[src/rtl/uart_rx.sv]
// uart_rx: 8N1 UART receiver with mid-bit sampling, glitch rejection and break handling.
// Define UART_RX_PARITY_EN to expect an even parity bit between the data and stop bits.
module uart_rx #(
    parameter int CLKS_PER_BIT = 434
) (
    input  logic       clk,
    input  logic       nRst,
    input  logic       rx,
    output logic [7:0] data,
    output logic       valid,
    output logic       frame_err,
    output logic       parity_err,
    output logic       busy
);
    localparam logic [2:0] S_IDLE      = 3'd0;
    localparam logic [2:0] S_START     = 3'd1;
    localparam logic [2:0] S_DATA      = 3'd2;
    localparam logic [2:0] S_PARITY    = 3'd3;
    localparam logic [2:0] S_STOP      = 3'd4;
    localparam logic [2:0] S_WAIT_HIGH = 3'd5;
    localparam logic [15:0] HALF = 16'(CLKS_PER_BIT / 2 - 1);
    localparam logic [15:0] FULL = 16'(CLKS_PER_BIT - 1);

    logic [1:0]  r_sync;
    logic [2:0]  r_state;
    logic [15:0] r_cnt;
    logic [2:0]  r_idx;
    logic [7:0]  r_shift;
    logic [7:0]  r_data;
    logic        r_valid;
    logic        r_ferr;
    logic        r_perr;
    logic        w_rxs;
    logic        w_tick;
    logic        w_perr;
    logic [2:0]  w_after_data;

`ifdef UART_RX_PARITY_EN
    logic r_par;
    assign w_perr       = ^{r_shift, r_par};
    assign w_after_data = S_PARITY;
    always_ff @(posedge clk or negedge nRst)
        if (!nRst) r_par <= 1'b0;
        else if (r_state == S_PARITY && w_tick) r_par <= w_rxs;
`else
    assign w_perr       = 1'b0;
    assign w_after_data = S_STOP;
`endif

    assign w_rxs      = r_sync[1];
    assign w_tick     = r_cnt == 16'd0;
    assign data       = r_data;
    assign valid      = r_valid;
    assign frame_err  = r_ferr;
    assign parity_err = r_perr;
    assign busy       = r_state != S_IDLE;

    always_ff @(posedge clk or negedge nRst) begin
        if (!nRst) begin
            r_sync  <= 2'b11;
            r_state <= S_IDLE;
            r_cnt   <= 16'd0;
            r_idx   <= 3'd0;
            r_shift <= 8'h00;
            r_data  <= 8'h00;
            r_valid <= 1'b0;
            r_ferr  <= 1'b0;
            r_perr  <= 1'b0;
        end else begin
            r_sync  <= {r_sync[0], rx};
            r_valid <= 1'b0;
            r_ferr  <= 1'b0;
            r_perr  <= 1'b0;
            case (r_state)
                S_IDLE: if (!w_rxs) begin
                    r_cnt   <= HALF;
                    r_state <= S_START;
                end
                S_START: if (!w_tick) r_cnt <= r_cnt - 16'd1;
                else if (w_rxs) r_state <= S_IDLE;
                else begin
                    r_cnt   <= FULL;
                    r_idx   <= 3'd0;
                    r_state <= S_DATA;
                end
                S_DATA: if (!w_tick) r_cnt <= r_cnt - 16'd1;
                else begin
                    r_cnt   <= FULL;
                    r_shift <= {w_rxs, r_shift[7:1]};
                    r_idx   <= r_idx + 3'd1;
                    if (r_idx == 3'd7) r_state <= w_after_data;
                end
                S_PARITY: if (!w_tick) r_cnt <= r_cnt - 16'd1;
                else begin
                    r_cnt   <= FULL;
                    r_state <= S_STOP;
                end
                S_STOP: if (!w_tick) r_cnt <= r_cnt - 16'd1;
                else if (w_rxs) begin
                    r_data  <= r_shift;
                    r_valid <= 1'b1;
                    r_perr  <= w_perr;
                    r_state <= S_IDLE;
                end else begin
                    r_ferr  <= 1'b1;
                    r_state <= S_WAIT_HIGH;
                end
                // A held-low break parks here so it reports only one frame error.
                S_WAIT_HIGH: if (w_rxs) r_state <= S_IDLE;
                default: r_state <= S_IDLE;
            endcase
        end
    end
endmodule
[config.mk]
export PLATFORM = asap7
export DESIGN_NAME = uart_rx
export DESIGN_NICKNAME = d
export VERILOG_FILES = /design/src/rtl/uart_rx.sv
export SDC_FILE = /design/constraint.sdc
export NUM_CORES = 1
export LEC_CHECK = 0
export BUFFER_PORTS_ARGS = -buffer_cell BUFx4_ASAP7_75t_R
export CAP_MARGIN = 0
export CORE_ASPECT_RATIO = 1.4
export CORE_MARGIN = 2.5
export CORE_UTILIZATION = 60
export CORNER = TC
export DETAILED_ROUTE_END_ITERATION = 6
export PLACE_DENSITY_LB_ADDON = 0.15
export SLEW_MARGIN = 20
export SYNTH_ARGS = -nofsm -noshare
export SYNTH_HDL_FRONTEND = slang
export SYNTH_SLANG_ARGS = --single-unit
export TNS_END_PERCENT = 5
[constraint.sdc]
# times in ps, capacitances in fF
create_clock -name clk -period 330 [get_ports clk]
set_input_delay 0 -clock clk [delete_from_list [all_inputs] [get_ports clk]]
set_output_delay 0 -clock clk [all_outputs]
set_load 2 [all_outputs]
==> results.cfg, run 1 <==
[run_status]
status = finished clean

[clocking]
clk_path_buf_depth = 2
numCtsBuffers = 5
clk_pin_slew_ps = 39
postCtsSetupBuffers = 0
cts_tree = done
cts-htree-levels = 2
clock-sinks = 42
cts_root_buf = BUFx2
clk_latency_ps = 55

[grt]
grtUsageTotal = 0.04506
grt_max_degree = 43
grt_pass1_wl_um = 938
overflow = 0
grt_pass1_vias = 2030

[timing]
rsz0062_at_grt = no
worst_pin_slew_ps = 181.0
slew_viol_final = 0
hold_violations = 0
slew_headroom = 0.4343
timing.hold.ws_ps = 9.745
setup_viol = 0
clock_skew_ps = 5.586
layout_setup_ws_ps = 21.88
setup_tns_ps = 0
period_share = 0.9337
clock.fmax_ghz = 3.246
fin_crit_ps = 308.1

[worst_setup_path]
max_stage_delay_ps = 78
critPathRequiredTime_ps = 367
worstPathMaxFanout = 15
crit_path_frequent_cell = BUFx3
cp-start-kind = register
critPathSlowestCell = DFFASRHQNx1
cp-end-kind = register
crit_chain = AND5x2, AND4x1, BUFx3, NAND2x1, BUFx3, AOI21x1
worstSetupPathType = reg -> reg
cp.arrival_ps = 345

[final_layout]
fillers = 260
final_nets = 294
ff_latch_area_um2 = 15.92
multi_input_area_um2 = 14.58
final-instance-count-excl-fill = 354
antennaDiodeCount = 0
area_growth_pct = 18.51
utilization = 0.7523
fin_area_um2 = 39.10
drive_above_1_share = 0.2568

[die]
die_y_um = 13.77
rows = 31
die_w_um = 11.27
start_util = 0.6348
top_level_ports = 15
core_area_um2 = 51.98
fp.dieArea_um2 = 155.2

[logic_synthesis]
synthDistinctLibCells = 33
ys_warn_count = 1
ys_seq_area_frac = 0.4825
ys_ff_latch = 42
synth_commonest_cells = DFFASRHQNx1 (42), INVx1 (29), NAND2x1 (23)
synth_area_leaders = DFFASRHQNx1 (48%), NAND2x1 (6.1%), AND3x1 (5.6%), OA21x2 (4.3%), AOI21x1 (3.9%)
synthCells = 226
syn_avg_cell_area_um2 = 0.1460
ys_async_sr_fraction = 1.000
netlist.area_leader.share = 0.4825
ys.flop_type = DFFASRHQNx1
yosysTopAreaCell = DFFASRHQNx1
synth_area_um2 = 33.00
synth.most_common_cell = DFFASRHQNx1

[power_and_ir_drop]
ir_drop_mv = 1.734
p_seq_frac = 0.470
p_leak_nw = 32.93
swShare = 0.3090
pwr-share-clk = 0.477
pwr-share-comb = 0.054
p_per_area_nw_per_um2 = 4785
internal-power_mw = 0.1293
switchingPower_mw = 0.05781
total_power_mw = 0.1871

[placement]
dp_slack_ps = 24.97
routabilityCongestion = 0.5145
postPlaceCellArea_um2 = 37.84
place_hpwl_um = 423.2
portBuffers = 13
dp_cells = 340

[route]
wl_m3_um = 309
wl_m2_um = 202
wl_um = 556
dr_wl_m4_um = 36
post_drt_via_cell_ratio = 6.164
vias = 2182
ant_nets = 0
drc = 0
drtIter0Drc = 68
avgRoutedWirePerCell_um = 1.571
drt-pass1-iter-count = 2

[job]
cap_violations = 0

[hold_path]
min_path_type = in -> async
## cell families after synthesis
| kind of cell | share of synthesized area |
|---|---|
| other cells | 0.002651 |
| compound gates | 0.2285 |
| flops | 0.4825 |
| simple gates | 0.2037 |
| buf+inv | 0.07291 |
| xor+xnor | 0.009722 |
## power groups by stage
stage / Clock [mW] / Combinational [mW] / Sequential (mW)
global placement: 0 / 0.00869 / 0.0912
detailed placement: 0 / 0.00869 / 0.0912
global route: 0.0932 / 0.0110 / 0.0878
finish: 0.0892 / 0.0101 / 0.0879
floorplan: 0 / 0.00549 / 0.0911
CTS: 0.0896 / 0.00988 / 0.0879
## layout make-up
cell class                 count  share of cell area
timing repair buffer          31             0.07196
inverter                      29             0.03244
multi-input combinational    139              0.3729
sequential                    42              0.4072
clock inverter                 1            0.002237
tap                           62             0.04623
tie                           43             0.04810
clock buffer                   7             0.01902
## layer usage
metal	track usage	part of all wire
M7	0	0
M6	0	0
M5	0.01003	0.014
M4	0.01236	0.065
M3	0.1007	0.56
M2	0.09256	0.36
## worst max-delay path: cells and delay by family (launching register included)
kind	cells	cell delay, ps
buffers and inverters	2	75
AO/OA/AOI/OAI	1	15
AND/OR/NAND/NOR	3	119
flip-flops	1	78
## what timing repair did
action | in CTS | in global routing
gates resized for setup | 0 | 0
hold buffers | 6 | 0
hold endpoints to repair | 43 | 0
## flip-flops by register name, summed over array words and instances, names as in the netlist
name and cells:
data 8, r_sync 2, r_idx 3, r_cnt 16, valid 1, r_state 3
frame_err 1, r_shift 8
## path summary, 6_finish.rpt
check / start / to / slack, ps / cells after the start
min in group clk: rx / r_sync[0]$_DFF_PN1_ / 16 / 5
max in group asynchronous: nRst / r_sync[0]$_DFF_PN1_ / 240 / 3
setup reg to reg: r_cnt[4]$_DFFE_PN0P_ / r_shift[0]$_DFFE_PN0P_ / 22 / 6
hold reg to reg: r_sync[0]$_DFF_PN1_ / r_sync[1]$_DFF_PN1_ / 40 / 1
hold / removal: nRst / data[1]$_DFFE_PN0P_ / 10 / 3
setup / recovery: r_cnt[4]$_DFFE_PN0P_ / r_shift[0]$_DFFE_PN0P_ / 22 / 6
## placed cells by master, fill, tap and decap left out, types with 5 or more instances in the layout
cell / Yosys / final
BUFx2: 10 / 11
INVx1: 29 / 29
BUFx3: 3 / 12
AOI21x1: 11 / 11
AND3x1: 21 / 21
OAI21x1: 6 / 6
NAND2x1: 23 / 23
AND2x2: 8 / 8
AO21x1: 9 / 9
TIEHIx1: 1 / 42
AO22x1: 8 / 8
NOR2x1: 8 / 8
DFFASRHQNx1: 42 / 42
BUFx4: 0 / 13
AND4x1: 5 / 5
OA21x2: 14 / 14
Power figures use the tool's default switching activity.
==> run 2, diff against run 1 <==
Settings changed: BUFFER_PORTS_ARGS -buffer_cell BUFx4_ASAP7_75t_R to -buffer_cell BUFx3_ASAP7_75t_R.
==> results.cfg, run 2 (same netlist as run 1, synthesis figures left out) <==
[run_status]
status = finished clean

[timing]
setup_tns_ps = 0
setup_viol = 0
clock.fmax_ghz = 3.186
fin_crit_ps = 313.9
layout_setup_ws_ps = 16.09
timing.hold.ws_ps = 0.3364
rsz0062_at_grt = no
clock_skew_ps = 6.811
hold_violations = 0
slew_headroom = 0.4407
slew_viol_final = 0
worst_pin_slew_ps = 179.0
period_share = 0.9512

[placement]
portBuffers = 13
postPlaceCellArea_um2 = 37.73
dp_slack_ps = 23.30
routabilityCongestion = 0.5258
dp_cells = 341
place_hpwl_um = 423.4

[grt]
grtUsageTotal = 0.04438
grt_max_degree = 43
grt_pass1_wl_um = 937
grt_pass1_vias = 2086
overflow = 0

[worst_setup_path]
crit_chain = AND4x2, AND4x1, BUFx3, NAND2x1, BUFx3, AOI21x1
critPathSlowestCell = DFFASRHQNx1
max_stage_delay_ps = 75
cp-start-kind = register
worstPathMaxFanout = 14
critPathRequiredTime_ps = 368
crit_path_frequent_cell = BUFx3
worstSetupPathType = reg -> reg
cp.arrival_ps = 352
cp-end-kind = register
crit_family = simple AND/OR/NAND/NOR gates
crit_buf_inv = 2

[route]
drt-pass1-iter-count = 2
ant_nets = 0
post_drt_via_cell_ratio = 6.166
avgRoutedWirePerCell_um = 1.546
wl_um = 549
drc = 0
vias = 2189
drtIter0Drc = 61

[final_layout]
largest-register = r_cnt
drive_above_1_share = 0.2594
fin_area_um2 = 38.78
area_growth_pct = 17.54
layout_common_cells = DFFASRHQNx1 (42), TIEHIx1 (42), INVx1 (29), BUFx3 (26), NAND2x1 (23)
final_nets = 295
final-instance-count-excl-fill = 355
fillers = 280
utilization = 0.7461
largest_register_ffs = 16
antennaDiodeCount = 0

[clocking]
clk_path_buf_depth = 2
postCtsSetupBuffers = 0
numCtsBuffers = 5
clk_pin_slew_ps = 43
clk_latency_ps = 56
cts-htree-levels = 2
cts_tree = done
clock-sinks = 42
cts_root_buf = BUFx2

[die]
top_level_ports = 15
rows = 31
start_util = 0.6348
die_y_um = 13.77
core_area_um2 = 51.98
fp.dieArea_um2 = 155.2
die_w_um = 11.27

[power_and_ir_drop]
swShare = 0.3560
pwr-share-clk = 0.424
p_seq_frac = 0.516
p_per_area_nw_per_um2 = 4383
total_power_mw = 0.1700
internal-power_mw = 0.1094
switchingPower_mw = 0.06051
ir_drop_mv = 1.589
pwr-share-comb = 0.059
p_leak_nw = 32.39

[hold_path]
min_path_type = in -> async

[job]
cap_violations = 0
## run 2: cell count changes in the layout (fill, tap and decap cells not counted)
cell / change
BUFx3: +14
BUFx4: -13
INVx3: +2
BUFx10: -1
BUFx8: -1
INVx4: -1
INVx5: +1
## run 2: final timing paths
check / startpoint / endpoint / slack, ps / cells after the start
worst max-delay path: r_cnt[9]$_DFFE_PN0P_ / r_shift[2]$_DFFE_PN0P_ / 16 / 6
worst min-delay path: nRst / r_shift[2]$_DFFE_PN0P_ / 0.3 / 3
worst max register to register: r_cnt[9]$_DFFE_PN0P_ / r_shift[2]$_DFFE_PN0P_ / 16 / 6
worst min register to register: r_sync[0]$_DFF_PN1_ / r_sync[1]$_DFF_PN1_ / 41 / 1
max in group asynchronous: nRst / r_sync[0]$_DFF_PN1_ / 251 / 3
min in group clk: rx / r_sync[0]$_DFF_PN1_ / 4 / 5
## run 2: timing repair
action / 4_1_cts / 5_1_grt
setup endpoints to repair: 0 / 0
hold endpoints to repair: 43 / 0
hold buffers: 6 / 0
resized for setup: 0 / 0
## run 2: power groups by stage
stage	logic (mW)	clock network (mW)	registers, mW
CTS	0.00983	0.0730	0.0878
global placement	0.00860	0	0.0912
detailed placement	0.00864	0	0.0912
global route	0.0109	0.0768	0.0878
floorplan	0.00549	0	0.0911
finish	0.0100	0.0721	0.0878
## run 2: final cells by class
class | count | area, µm² | share of cell area
Sequential cell | 42 | 15.92 | 0.4105
Multi-Input combinational cell | 139 | 14.58 | 0.3759
Timing Repair Buffer | 32 | 2.712 | 0.06992
Tie cell | 43 | 1.881 | 0.04850
Tap cell | 62 | 1.808 | 0.04662
Inverter | 29 | 1.268 | 0.03271
Clock buffer | 5 | 0.3645 | 0.009398
Clock inverter | 3 | 0.2479 | 0.006391
## run 2: layer usage
metal,share of wire,routed length [µm],global-route usage,up-vias
M4,0.055,30,0.01210,14
M5,0.027,15,0.01183,0
M2,0.36,195,0.08572,1246
M1,-,-,-,853
M3,0.56,308,0.1022,76
M7,0,0,0,-
M6,0,0,0,0
## run 2: worst min-delay path, delay by kind of cell
| family | cells | cell delay [ps] |
|---|---|---|
| buffers and inverters | 3 | 103 |
==> run 3, diff against run 2 <==
Settings changed: GPL_ROUTABILITY_DRIVEN set to 0, REMOVE_ABC_BUFFERS set to 1.
==> results.cfg, run 3 (same netlist as run 1, synthesis figures left out) <==
[hold_path]
min_path_type = in -> async

[final_layout]
drive_above_1_share = 0.2568
antennaDiodeCount = 0
layout_common_cells = DFFASRHQNx1 (42), TIEHIx1 (42), INVx1 (29), BUFx3 (25), NAND2x1 (23)
largest-register = r_cnt
fillers = 280
largest_register_ffs = 16
final_nets = 294
area_growth_pct = 17.94
utilization = 0.7487

[route]
drc = 0
vias = 2178
post_drt_via_cell_ratio = 6.153
wl_um = 570
ant_nets = 0
drtIter0Drc = 68
drt-pass1-iter-count = 2
avgRoutedWirePerCell_um = 1.610
wl_m3_um = 334
dr_wl_m4_um = 33
wl_m2_um = 193

[worst_setup_path]
cp-start-kind = register
worstSetupPathType = reg -> reg
critPathRequiredTime_ps = 382
worstPathMaxFanout = 13
cp.arrival_ps = 365
worstRegToRegCells = 5
cp-end-kind = register

[die]
core_area_um2 = 51.98
top_level_ports = 15
start_util = 0.6348
die_w_um = 11.27
fp.dieArea_um2 = 155.2
rows = 31
die_y_um = 13.77

[power_and_ir_drop]
ir_drop_mv = 1.616
p_per_area_nw_per_um2 = 4788
p_leak_nw = 32.55

[grt]
grtUsageTotal = 0.04563
overflow = 0
grt_pass1_wl_um = 949
grt_max_degree = 43
grt_pass1_vias = 2048

[clocking]
clock-sinks = 42
clk_path_buf_depth = 2
cts_tree = done
cts_root_buf = BUFx2
clk_latency_ps = 55
postCtsSetupBuffers = 0
clk_pin_slew_ps = 39
numCtsBuffers = 5
cts-htree-levels = 2

[placement]
portBuffers = 13
place_hpwl_um = 439.4

[timing]
slew_headroom = 0.4188
rsz0062_at_grt = no
worst_pin_slew_ps = 186.0
clock.fmax_ghz = 3.196
slew_viol_final = 0
fin_crit_ps = 312.9
hold_violations = 0
period_share = 0.9482
setup_viol = 0
timing.hold.ws_ps = 3.795
clock_skew_ps = 5.424

[job]
cap_violations = 0

[run_status]
status = finished clean
[run 3: changes by cell type in the layout (fill, tap and decap cells not counted)]
cell    before  now
BUFx8        0    1
INVx4        0    1
INVx3        2    0
BUFx3       26   25
INVx5        1    0
BUFx10       0    1
[run 3: per-layer routing]
layer	track usage	vias up	share of wire
M7	0	-	0
M1	-	851	-
M4	0.01105	14	0.058
M6	0	0	0
M2	0.08858	1224	0.34
M3	0.1070	89	0.59
M5	0.01055	0	0.016
[run 3: repair_timing]
| action | 4_1_cts | 5_1_grt |
|---|---|---|
| endpoints found under the setup margin | 0 | 0 |
| hold buffers | 6 | 0 |
| hold endpoints to repair | 43 | 0 |
| gates resized for setup | 0 | 0 |
[run 3: final cells by class]
cell class / instances / area [µm²] / area share
flip-flops and latches: 42 / 15.92 / 0.4091
clock buffers: 7 / 0.7436 / 0.01911
tie cells: 43 / 1.881 / 0.04833
repair buffers: 31 / 2.624 / 0.06744
inverters: 29 / 1.268 / 0.03260
clock inverters: 1 / 0.08748 / 0.002248
well taps: 62 / 1.808 / 0.04646
multi-input cells: 139 / 14.58 / 0.3747
[run 3: worst max-delay path, stage by stage, from the launching register on]
cell and delay (ps):
DFFASRHQNx1 79, AND5x2 50, AND4x1 52, NOR2x1 52
AO22x1 44, AO32x1 30
[run 3: power breakdown]
group	internal (mW)	total, mW	switching, mW	leakage, nW
clock	0.0397	0.0884	0.0487	0.989
combinational	0.00198	0.0100	0.00803	25.3
sequential	0.0875	0.0879	0.000402	6.28
total	0.129	0.186	0.0571	32.5
[run 3: final timing paths]
kind                                      startpoint                    to  slack (ps)
worst max-delay path            r_cnt[7]$_DFFE_PN0P_  r_cnt[9]$_DFFE_PN0P_          17
worst min-delay path                            nRst   data[1]$_DFFE_PN0P_           4
worst max register to register  r_cnt[7]$_DFFE_PN0P_  r_cnt[9]$_DFFE_PN0P_          17
worst min register to register   r_sync[0]$_DFF_PN1_   r_sync[1]$_DFF_PN1_          46
max in group asynchronous                       nRst   r_sync[0]$_DFF_PN1_         249
min in group clk                                  rx   r_sync[0]$_DFF_PN1_           6
[run 3: per-stage QoR]
stage	worst slack, ps	area, µm²	setup TNS [ps]	total power, mW	instances
floorplan	-24.84	33.65	-222.8	0.09621	253
global placement	30.72	37.65	0	0.09985	340
detailed placement	22.57	37.65	0	0.09990	340
CTS	18.32	38.91	0	0.1872	354
global route	10.03	38.91	0	0.1926	354
finish	17.08	38.91	0	0.1863	354
